===== src/rtl/sync_up_counter_mod.sv =====
// -----------------------------------------------------------------------------
// sync_up_counter_mod
//   Synchronous modulo-(MAX_VAL+1) up counter with enable, synchronous clear,
//   saturating parallel load and a start/stop control FSM (IDLE/RUN/DONE).
//   With ONE_SHOT=1 the counter stops at MAX_VAL and raises done until the
//   next start. carry_out_o feeds en_i of the next stage so instances can be
//   chained into wider counters.
//
// Parameters
//   WIDTH     counter width in bits
//   MAX_VAL   terminal value (counts 0..MAX_VAL), must be < 2**WIDTH
//   ONE_SHOT  0 = wrap MAX_VAL->0 forever, 1 = stop at MAX_VAL and enter DONE
//
// Ports
//   clk_i        rising-edge clock
//   rst_ni       asynchronous active-low reset
//   en_i         count enable (only advances in RUN)
//   clr_i        synchronous clear (count=0, IDLE, done=0)
//   load_i       synchronous parallel load (saturated to MAX_VAL)
//   load_val_i   value for load_i
//   start_i      IDLE->RUN, or DONE->RUN with count restarted at 0
//   stop_i       RUN->IDLE, count held
//   count_o      current count (registered)
//   tc_o         count_o == MAX_VAL
//   carry_out_o  tc_o & en_i & RUN, for cascading
//   done_o       registered, high while in DONE
// -----------------------------------------------------------------------------
module sync_up_counter_mod #(
  parameter int WIDTH    = 4,
  parameter int MAX_VAL  = 15,
  parameter int ONE_SHOT = 0
) (
  input  logic             clk_i,
  input  logic             rst_ni,
  input  logic             en_i,
  input  logic             clr_i,
  input  logic             load_i,
  input  logic [WIDTH-1:0] load_val_i,
  input  logic             start_i,
  input  logic             stop_i,
  output logic [WIDTH-1:0] count_o,
  output logic             tc_o,
  output logic             carry_out_o,
  output logic             done_o
);

  // Reject a terminal value that does not fit in the counter.
  generate
    if ((MAX_VAL < 0) || (MAX_VAL >= (1 << WIDTH))) begin : g_bad_max_val
      $error("sync_up_counter_mod: MAX_VAL must be in 0 .. 2**WIDTH-1");
    end
  endgenerate

  localparam logic [WIDTH-1:0] MAX_C = WIDTH'(MAX_VAL);
  localparam logic [WIDTH-1:0] ZERO_C = '0;
  localparam logic [WIDTH-1:0] ONE_C  = WIDTH'(1);

  typedef enum logic [1:0] {
    ST_IDLE = 2'b00,
    ST_RUN  = 2'b01,
    ST_DONE = 2'b10
  } state_e;

  state_e           state_q, state_d;
  logic [WIDTH-1:0] count_q, count_d;
  logic             done_q, done_d;

  // Load values above the terminal value are clamped so the count never
  // leaves the 0..MAX_VAL range.
  function automatic logic [WIDTH-1:0] sat_load(input logic [WIDTH-1:0] v);
    if (v > MAX_C) begin
      return MAX_C;
    end else begin
      return v;
    end
  endfunction

  // State, count and done registers.
  always_ff @(posedge clk_i or negedge rst_ni) begin
    if (!rst_ni) begin
      state_q <= ST_IDLE;
      count_q <= ZERO_C;
      done_q  <= 1'b0;
    end else begin
      state_q <= state_d;
      count_q <= count_d;
      done_q  <= done_d;
    end
  end

  // Next-state logic. Priority: clr > load > start/stop > counting.
  always_comb begin
    state_d = state_q;
    count_d = count_q;
    done_d  = done_q;
    if (clr_i) begin
      state_d = ST_IDLE;
      count_d = ZERO_C;
      done_d  = 1'b0;
    end else if (load_i) begin
      // Load replaces the count step for this edge; the FSM stays put.
      count_d = sat_load(load_val_i);
    end else begin
      case (state_q)
        ST_IDLE: begin
          // Start only arms the counter; first increment comes on a later edge.
          if (start_i) begin
            state_d = ST_RUN;
          end else begin
            state_d = ST_IDLE;
          end
        end
        ST_RUN: begin
          // stop beats start and beats counting on the same edge.
          if (stop_i) begin
            state_d = ST_IDLE;
          end else if (en_i) begin
            if (count_q < MAX_C) begin
              count_d = count_q + ONE_C;
            end else if (ONE_SHOT != 0) begin
              state_d = ST_DONE;
              done_d  = 1'b1;
            end else begin
              count_d = ZERO_C;
            end
          end else begin
            count_d = count_q;
          end
        end
        ST_DONE: begin
          if (start_i) begin
            state_d = ST_RUN;
            count_d = ZERO_C;
            done_d  = 1'b0;
          end else begin
            state_d = ST_DONE;
          end
        end
        default: begin
          state_d = ST_IDLE;
          count_d = ZERO_C;
          done_d  = 1'b0;
        end
      endcase
    end
  end

  assign count_o     = count_q;
  assign done_o      = done_q;
  assign tc_o        = (count_q == MAX_C);
  assign carry_out_o = tc_o & en_i & (state_q == ST_RUN);

endmodule


===== config.mk =====
export PLATFORM = ihp-sg13g2
export DESIGN_NAME = sync_up_counter_mod
export DESIGN_NICKNAME = d
export VERILOG_FILES = /design/src/rtl/sync_up_counter_mod.sv
export SDC_FILE = /design/constraint.sdc
export NUM_CORES = 1
export LEC_CHECK = 0
export BUFFER_PORTS_ARGS = -buffer_cell sg13g2_buf_2
export CORE_AREA = 35 35 98 101
export DETAILED_ROUTE_END_ITERATION = 12
export DIE_AREA = 0 0 133 136
export PLACE_DENSITY = 0.35
export SYNTH_ARGS = -nofsm -noshare
export SYNTH_HDL_FRONTEND = slang
export SYNTH_SLANG_ARGS = --single-unit

===== constraint.sdc =====
create_clock -name clk_i -period 1.74 [get_ports clk_i]
set_input_delay 0.348 -clock clk_i [delete_from_list [all_inputs] [get_ports clk_i]]
set_output_delay 0.348 -clock clk_i [all_outputs]
set_load 0.02 [all_outputs]

After elaboration in Yosys (flattened, before gate mapping)
Index checks and enable logic that the tools add are counted.
{"block": "totals", "memories": 0, "latchBits": 0, "ff_bits": 7, "ram_bits": 0, "romBits": 0}
{"block": "classes", "div_mod_pow": 0, "mul": 0, "bitwise": 2, "n_shift": 0, "n_eq_ne": 11, "reduce_logical": 5, "order_cmp": 1, "add_sub_neg": 1, "muxes": 17}
{"op": "two-way mux 4 bit", "count": 6}
{"op": "inequality test 4 bit, second input constant", "count": 3}
{"op": "case mux 4 bit (3 select lines)", "count": 1}
{"op": "inequality test 3 bit, second input constant", "count": 3}
{"op": "two-way mux 2 bit", "count": 4}
{"op": "case mux 2 bit (3 select lines)", "count": 1}
{"op": "adder 4 x 1 -> 4 bit, second input constant", "count": 1}
{"op": "equality test 4 bit, second input constant", "count": 1}
{"op": "less-than comparator 4 bit, second input constant", "count": 1}
{"op": "two-way mux 1 bit", "count": 4}
{"op": "AND reduction 4 bit", "count": 1}
{"op": "AND reduction 3 bit", "count": 1}
{"op": "AND 1 bit", "count": 2}
{"op": "equality test 2 x 1 -> 1 bit, second input constant", "count": 1}
{"op": "equality test 2 bit, second input constant", "count": 1}
{"op": "zero test 2 bit", "count": 1}
{"op": "inequality test 2 x 1 -> 1 bit, second input constant", "count": 1}
{"op": "inequality test 2 bit, second input constant", "count": 1}
{"op": "case mux 1 bit (2 select lines)", "count": 1}
{"op": "AND reduction 2 bit", "count": 1}
{"op": "OR reduction 2 bit", "count": 1}

Longest topological paths before layout
Gate-level depths: netlist (run 1).
{"block": "depth", "word_depth": 7, "ltp_mapped": 5}

Worst setup path after synthesis (run 1)
Ideal clock, no wire load.
{"block": "synth_path", "path_type": "input -> output", "startpoint": "input port en_i", "endpoint": "output port carry_out_o", "path_slack_ns": 0.646, "t_arrival_ns": 0.746, "path_stages": 2, "path_buffers": 0, "cell_sequence": "nand3b_1 nor3_1"}
{"block": "synth_between", "elab_chain_cells": 2}
{"item": "from (decl)", "line": "35", "text": "input logic en_i,"}
{"item": "AND 1 bit (2 in series)", "line": "151", "text": "assign carry_out_o = tc_o & en_i & (state_q == ST_RUN);"}
{"item": "to (decl)", "line": "43", "text": "output logic carry_out_o,"}
Every way passes these cells.

Final worst setup path (run 1)
{"block": "layout_path", "startpoint": "register state_q[0]", "endpoint": "output port carry_out_o"}
{"block": "layout_between", "elab_chain_cells": 2}
{"item": "from (decl)", "line": "64", "text": "state_e state_q, state_d;"}
{"item": "from (signal assigned)", "line": "85", "text": "state_q <= state_d;"}
{"item": "equality test 2 x 1 -> 1 bit", "line": "151"}
{"item": "AND 1 bit", "line": "151"}
Every way passes these cells.

==> impl_metrics.ini, run 1 <==
[final_layout]
drive_above_1_share_pct = 27.54
multi_input_area_sq_um = 341.1
fin_util_pct = 22.47
n_antenna_cell = 0
fin_area_sq_um = 854.6
layout_common_cells = buf_2 (19), nor2_1 (8), inv_1 (6), dfrbpq_1 (6)
final_common_cell = buf_2
fillers = 290
num-nets-final = 82
area_delta_synth_final_pct = 22.66
fin_cells = 69
regArea_sq_um = 293.9

[die]
start_util_pct = 18.32
dieHeight_microns = 136
core_area_sq_um = 3803
die_area_sq_um = 18090
rows = 16
num_io_pins = 18
tapCellCount = 0
die_x_microns = 133

[power]
p_per_area_nw_per_um2 = 356.5
power_uw = 304.7
internal_power_uw = 245.6
combPwrFrac_pct = 12.9
pwr-share-clk_pct = 21.2
p_sw_uw = 58.91
seq_power_share_pct = 65.9
ir_worst_vdd_mv = 1.021
p_leak_nw = 183.3
swShare_pct = 19.34

[clock_tree]
cts_resized = 0
postCtsHoldBufs = 0
clock-sinks = 6
clk_path_buf_depth = 2
postCtsSetupRepairBufs = 0
clock_latency_ns = 0.14
clk_pin_slew_ns = 0.04
tritoncts = done
htree_levels = 1
root_buffer = buf_2
numCtsBuffers = 3

[sta]
period_minus_slack_ns = 1.208
worstMarginPinSlew_ns = 0.2231
max_freq_ghz = 0.8277
fanout_violations = 0
relSlewSlack_pct = 91.10
rsz0062_at_grt = no
skew_ns = 0.003492
setup_viol = 0
min_period_over_period_pct = 69.43
setup_tns_ns = 0
drv_slew = 0
hold_viol = 0

[synthesis]
ys_seq_area_share_pct = 42.19
ys_seq_elements = 6
synth_xor_area_share_pct = 0
synth_cell_type_count = 19
synth_nets = 62
syn_avg_cell_area_sq_um = 13.66
synth_cells = 51
muxShareOfSynthArea_pct = 0
ys_warn_count = 1
syn_area_sq_um = 696.7
synth_compound_area_share_pct = 16.14
yosys.area_share.simple_pct = 32.81
synth_comb_area_leader = simple AND/OR/NAND/NOR gates

[global_route]
grt_pass1_wl_microns = 2901
grt_max_degree = 8
track_usage_pct = 1.594
grt_overflow = 0
grt_pass1_vias = 411
antenna_found_initial = 0

[placement]
placed_area_sq_um = 827.4
gp_congestion = 0.4678
dp.cells = 66
port_buffers = 16
hpwl_microns = 1668

[critical_path]
r2r_end = count_o[1]$_DFFE_PN0P_
max_stage_delay_ns = 0.24
reg2reg_from = state_q[0]$_DFFE_PN0P_
crit_type = reg -> out
cpMaxStageDelayCell = dfrbpq_1
r2r_cells = 4
end_kind = output port
arrival_ns = 0.86
start_kind = flip-flop
cp_cell_sequence = nand3b_1 > nor3_1 > buf_2
rrSetupSlack_ns = 0.79
cp_data_required_time_ns = 1.39
crit_fanout = 6

[drt]
routedWlPerCell_microns = 29.16
vias_per_cell = 5.478
drt_iter0_markers = 28
firstDrtPassIters = 4
wirelength_microns = 2012
vias = 378
detail-route-antenna-nets = 0
drc = 0

[flow_run]
max-cap-violations = 0

[hold_path]
worstHoldStart = state_q[1]$_DFFE_PN0P_
hold_depth = 2
whs_endpoint = state_q[1]$_DFFE_PN0P_
hold_path.class = reg -> reg

[outcome]
status = finished, final reports clean
==> critical path, delay by kind of cell (launching register included) <==
family	cells	cell delay (ns)
AND/OR/NAND/NOR	2	0.35
buffers and inverters	1	0.13
flip-flops	1	0.24
==> synth_stat cells <==
master / n / area share (%)
a21o_1: 1 / 1.8
a21oi_1: 1 / 1.3
a221oi_1: 3 / 6.3
a22oi_1: 1 / 1.6
buf_1: 1 / 1.0
buf_4: 1 / 2.1
dfrbpq_1: 6 / 42
inv_1: 6 / 4.7
nand2_1: 2 / 2.1
nand2b_1: 2 / 2.6
nand3_1: 1 / 1.3
nand3b_1: 1 / 1.8
nor2_1: 8 / 8.3
nor2b_1: 3 / 3.9
nor3_1: 4 / 5.2
nor4_1: 4 / 6.3
o21ai_1: 4 / 5.2
or2_1: 1 / 1.3
tielo: 1 / 1.0
==> power groups by stage <==
stage | clock [mW] | sequential, mW | combinational [mW]
2_1_floorplan | 0 | 0.205 | 0.0177
3_3_place_gp | 0 | 0.203 | 0.0408
3_5_place_dp | 0 | 0.203 | 0.0403
4_1_cts | 0.0669 | 0.201 | 0.0404
5_1_grt | 0.0736 | 0.201 | 0.0445
6_report | 0.0645 | 0.201 | 0.0393
==> worst max-delay path by stage <==
stage          cells after the start                    from  slack (ns)          end
6_report                           3  state_q[0]$_DFFE_PN0P_        0.53  carry_out_o
5_1_grt                            3  count_o[0]$_DFFE_PN0P_        0.46  carry_out_o
4_1_cts                            3  state_q[0]$_DFFE_PN0P_        0.50  carry_out_o
3_5_place_dp                       4                    en_i        0.52  carry_out_o
3_3_place_gp                       4                    en_i        0.54  carry_out_o
2_1_floorplan                      2                    en_i        0.65  carry_out_o
==> routing by layer <==
| metal | wire (microns) | up-vias | GRT usage [%] |
|---|---|---|---|
| Metal5 | 0 | - | 0 |
| Metal3 | 961 | 2 | 2.951 |
| Metal1 | - | 217 | - |
| Metal2 | 1048 | 159 | 3.474 |
| Metal4 | 2 | 0 | 0 |
==> logic make-up after synthesis <==
family	count (synthesis)
AO/OA/AOI/OAI	10
buffers and inverters	8
flip-flops	6
other	1
AND/OR/NAND/NOR	26
==> layout make-up <==
cell class / instances / share of cell area, %
Multi-Input combinational cell: 36 / 39.92
Sequential cell: 6 / 34.39
Timing Repair Buffer: 17 / 17.83
Inverter: 6 / 3.822
Clock buffer: 3 / 3.185
Tie cell: 1 / 0.8493
==> per-stage QoR <==
stage | setup WS (ns) | hold WS [ns]
after detailed placement | 0.5151 | 0.3228
after CTS | 0.5049 | 0.3344
final | 0.5318 | 0.3343
after global routing | 0.4603 | 0.3578
after global placement | 0.5427 | 0.3224
after floorplan | 0.6456 | 0.2905
==> sequential cells by signal (all words and copies together), names as in the netlist <==
register and count:
count_o 4, state_q 2
No activity file was read; power rests on OpenSTA's default activity.
==> run 2, diff against run 1 <==
--- a/config.mk
+++ b/config.mk
@@ -9,7 +9,7 @@
 export CORE_AREA = 35 35 98 101
 export DETAILED_ROUTE_END_ITERATION = 12
 export DIE_AREA = 0 0 133 136
-export PLACE_DENSITY = 0.35
+export PLACE_DENSITY = 0.36
 export SYNTH_ARGS = -nofsm -noshare
 export SYNTH_HDL_FRONTEND = slang
 export SYNTH_SLANG_ARGS = --single-unit
==> constraint.sdc (replaced) <==
create_clock -name clk_i -period 1 [get_ports clk_i]
set_input_delay 0.2 -clock clk_i [delete_from_list [all_inputs] [get_ports clk_i]]
set_output_delay 0.2 -clock clk_i [all_outputs]
set_load 0.02 [all_outputs]
==> impl_metrics.ini, run 2 (synthesized netlist as in run 1, its figures left out) <==
[drt]
dr_wl_metal3_microns = 1290
firstDrtPassIters = 2
metal4_wirelength_microns = 5
wirelength_microns = 2366
drt_iter0_markers = 15
drc = 0
vias_per_cell = 5.424
vias = 461
wl_metal2_microns = 1070
routedWlPerCell_microns = 27.84
detail-route-antenna-nets = 0

[placement]
port_buffers = 16
gp_congestion = 0.4988
dp.cells = 70
place_ws_ns = 0.07294
hpwl_microns = 1779

[critical_path]
cp_data_required_time_ns = 0.80
arrival_ns = 0.78
r2r_cells = 6
end_kind = output port
crit_fanout = 4
reg2reg_from = count_o[1]$_DFFE_PN0P_
crit_type = reg -> out
rrSetupSlack_ns = 0.04
critPathCapture = tc_o
r2r_end = count_o[3]$_DFFE_PN0P_
startpoint = count_o[1]$_DFFE_PN0P_
start_kind = flip-flop

[sta]
min_period_over_period_pct = 98.32
skew_ns = 0.003038
fanout_violations = 0
setup_tns_ns = 0
setup_viol = 0
hold_slack_ns = 0.2304
worstMarginPinSlew_ns = 0.1497
period_minus_slack_ns = 0.9832
drv_slew = 0
max_freq_ghz = 1.017
rsz0062_at_grt = yes
hold_viol = 0
relSlewSlack_pct = 94.03
fin_ws_ns = 0.01678

[die]
core_area_sq_um = 3803
rows = 16
num_io_pins = 18
start_util_pct = 18.32
die_x_microns = 133
die_area_sq_um = 18090
dieHeight_microns = 136
tapCellCount = 0

[power]
ir_worst_vdd_mv = 5.219
p_leak_nw = 174.7
internal_power_uw = 438.7
seq_power_share_pct = 63.2
swShare_pct = 20.43
p_per_area_nw_per_um2 = 547.8
combPwrFrac_pct = 16.0
pwr-share-clk_pct = 20.9
p_sw_uw = 112.7

[final_layout]
n_antenna_cell = 0
layout_common_cells = buf_2 (20), buf_1 (15), nor2_1 (7), inv_1 (6)
final_common_cell = buf_2
fin_util_pct = 26.48
area_delta_synth_final_pct = 44.53
num-nets-final = 98
fin_cells = 85
largest_register_ffs = 4
drive_above_1_share_pct = 31.76

[global_route]
antenna_found_initial = 0
grt_overflow = 0
grt_pass1_vias = 474
grt_max_degree = 9
grt_pass1_wl_microns = 3182
track_usage_pct = 1.710

[clock_tree]
clock-sinks = 6
root_buffer = buf_2
postCtsHoldBufs = 0
clock_latency_ns = 0.14
tritoncts = done
clk_pin_slew_ns = 0.04
htree_levels = 1
clk_path_buf_depth = 2
numCtsBuffers = 3

[hold_path]
hold_path.class = in -> reg

[flow_run]
max-cap-violations = 0

[outcome]
status = finished, final reports clean
==> run 2: layout make-up <==
cell class                      instances  area (sq um)
Inverter                                6         32.66
Timing Repair Buffer                   33         286.7
Tie cell                                1         7.258
Clock buffer                            3         27.22
Multi-Input combinational cell         36         352.0
Fill cell                             287          2796
Sequential cell                         6         301.2
==> run 2: worst min-delay path by stage <==
| stage | start | end | slack [ns] | cells past startpoint |
|---|---|---|---|---|
| 4_1_cts | load_val_i[3] | count_o[3]$_DFFE_PN0P_ | 0.23 | 3 |
| 6_report | clr_i | state_q[0]$_DFFE_PN0P_ | 0.23 | 2 |
| 3_5_place_dp | state_q[1]$_DFFE_PN0P_ | state_q[1]$_DFFE_PN0P_ | 0.32 | 2 |
| 5_1_grt | clr_i | state_q[0]$_DFFE_PN0P_ | 0.24 | 2 |
| 2_1_floorplan | clr_i | count_o[0]$_DFFE_PN0P_ | 0.26 | 1 |
| 3_3_place_gp | state_q[1]$_DFFE_PN0P_ | state_q[1]$_DFFE_PN0P_ | 0.32 | 2 |
==> run 2: what timing repair did <==
item | 4_1_cts | 5_1_grt
gates resized for setup | 1 | 8
setup buffers | 3 | 9
endpoints found under the setup margin | 2 | 6
pin swaps | 2 | 4
==> run 2: per-layer routing <==
layer	track usage, %	vias up	part of all wire [%]
Metal1	-	248	-
Metal2	3.093	209	45
Metal3	3.654	4	55
Metal4	0	0	0.21
Metal5	0	-	0
==> run 2: power groups by stage <==
stage / clock network, mW / logic (mW) / registers [mW]
after floorplan: 0 / 0.0308 / 0.356
after global placement: 0 / 0.0750 / 0.351
after global routing: 0.129 / 0.0980 / 0.349
after detailed placement: 0 / 0.0749 / 0.351
final: 0.115 / 0.0882 / 0.348
after CTS: 0.119 / 0.0763 / 0.349
==> run 2: metrics by stage <==
step	instance area, sq um	power [mW]
finish	1007	0.5516
global route	1007	0.5762
CTS	907.2	0.5442
detailed placement	856.4	0.4264
global placement	856.4	0.4264
floorplan	696.7	0.3871
==> run 2: critical path, cell delays in order, from the launching register on <==
cell      delay (ns)
dfrbpq_2        0.20
nand3_1         0.15
buf_2           0.13
nor2_2          0.07
buf_8           0.09
==> run 3, diff against run 2 <==
==> constraint.sdc (replaced) <==
create_clock -name clk_i -period 0.9 [get_ports clk_i]
set_input_delay 0.18 -clock clk_i [delete_from_list [all_inputs] [get_ports clk_i]]
set_output_delay 0.18 -clock clk_i [all_outputs]
set_load 0.02 [all_outputs]
==> impl_metrics.ini, run 3 (synthesized netlist as in run 1, its figures left out) <==
[critical_path]
critPathTopFamily = buffers and inverters
max_stage_delay_ns = 0.20
path_depth = 4
cp_cell_sequence = nand3b_1 > buf_4 > nor3_2 > buf_2
cpMaxStageDelayCell = dfrbpq_2
rrSetupSlack_ns = 0.01
cp_data_required_time_ns = 0.72
arrival_ns = 0.74
crit_fanout = 5
start_kind = flip-flop
crit_type = reg -> out
end_kind = output port
r2r_end = count_o[1]$_DFFE_PN0P_
cp_num_buf_inv = 2
reg2reg_from = state_q[1]$_DFFE_PN0P_
r2r_cells = 6

[drt]
routedWlPerCell_microns = 26.81
vias_per_cell = 5.262
wirelength_microns = 2252
detail-route-antenna-nets = 0
drt_iter0_markers = 14
vias = 442
firstDrtPassIters = 3
drc = 0

[placement]
gp_congestion = 0.5038
port_buffers = 16
placed_area_sq_um = 910.8
dp.cells = 76
hpwl_microns = 1819

[clock_tree]
tritoncts = done
clk_pin_slew_ns = 0.04
htree_levels = 1
root_buffer = buf_2
clk_path_buf_depth = 2
numCtsBuffers = 3
clock-sinks = 6
clock_latency_ns = 0.15

[die]
die_x_microns = 133
die_area_sq_um = 18090
core_area_sq_um = 3803
dieHeight_microns = 136
rows = 16
tapCellCount = 0
start_util_pct = 18.32
num_io_pins = 18

[global_route]
grt_pass1_wl_microns = 3268
track_usage_pct = 1.743
antenna_found_initial = 0
grt_overflow = 0
grt_max_degree = 9
grt_pass1_vias = 496

[sta]
min_period_over_period_pct = 101.7
skew_ns = 0.001968
period_minus_slack_ns = 0.9156
setup_viol = 1
rsz0062_at_grt = yes
hold_slack_ns = 0.1998
fin_ws_ns = -0.01557
worstMarginPinSlew_ns = 0.1423
fanout_violations = 0
hold_viol = 0
max_freq_ghz = 1.092
relSlewSlack_pct = 94.32
drv_slew = 0

[final_layout]
area_delta_synth_final_pct = 48.96
fin_area_sq_um = 1038
fin_cells = 84
drive_above_1_share_pct = 38.10
largest_register_ffs = 4
layout_common_cells = buf_2 (22), buf_1 (10), nor2_1 (8), inv_1 (6), o21ai_1 (4)
n_antenna_cell = 0
num-nets-final = 97
final_common_cell = buf_2

[power]
p_leak_nw = 175.7
ir_worst_vdd_mv = 3.437
p_per_area_nw_per_um2 = 597.4

[outcome]
status = complete, but fails checks
violations = setup timing

[hold_path]
hold_path.class = in -> reg
hold_depth = 2
worstHoldStart = clr_i
whs_endpoint = state_q[0]$_DFFE_PN0P_

[flow_run]
max-cap-violations = 0
run 3: routing by layer:
| metal | wire length (microns) | vias up | share of wire [%] | global-route usage, % |
|---|---|---|---|---|
| Metal1 | - | 246 | - | - |
| Metal3 | 1253 | 0 | 56 | 3.674 |
| Metal2 | 998 | 196 | 44 | 3.220 |
| Metal5 | 0 | - | 0 | 0 |
| Metal4 | 0 | 0 | 0 | 0 |
run 3: worst reg2reg max path: stages (launching register included):
cell	delay [ns]
dfrbpq_2	0.19
buf_2	0.08
a21o_1	0.11
o21ai_1	0.05
buf_2	0.12
o21ai_1	0.07
a221oi_1	0.13
run 3: per-stage QoR:
step	power, mW	TNS (ns)	setup slack, ns	util [%]
floorplan	0.4301	0	0.02378	-
global placement	0.4826	0	0.02009	23.95
detailed placement	0.4806	0	0.03438	23.95
CTS	0.6183	-0.01334	-0.01334	25.95
global route	0.6503	-0.2232	-0.08248	27.29
finish	0.6200	-0.01557	-0.01557	27.29
run 3: power breakdown:
part | total (mW) | switching, mW | internal (mW)
logic | 0.105 | 0.0573 | 0.0475
clock network | 0.132 | 0.0660 | 0.0656
registers | 0.383 | 0.00528 | 0.378
total | 0.620 | 0.129 | 0.491
run 3: worst max path at each step:
stage,from,to,slack (ns)
after floorplan,count_o[0]$_DFFE_PN0P_,carry_out_o,0.02
after global placement,en_i,count_o[1]$_DFFE_PN0P_,0.02
after detailed placement,en_i,count_o[1]$_DFFE_PN0P_,0.03
after CTS,state_q[1]$_DFFE_PN0P_,carry_out_o,-0.01
after global routing,state_q[0]$_DFFE_PN0P_,carry_out_o,-0.08
final,state_q[0]$_DFFE_PN0P_,carry_out_o,-0.02
run 3: cell type report:
type | count | area (sq um)
Clock buffer | 3 | 27.22
Fill cell | 278 | 2765
Inverter | 6 | 32.66
Multi-Input combinational cell | 36 | 373.8
Sequential cell | 6 | 299.4
Tie cell | 1 | 7.258
Timing Repair Buffer | 32 | 297.6
run 3: what timing repair did:
item                                    CTS  global route
hold endpoints to repair                  0             0
resized for setup                         3             6
hold buffers                              0             0
endpoints found under the setup margin    2             6
setup buffers                             4             1
pin swaps                                 1             5
cloned                                    0             0
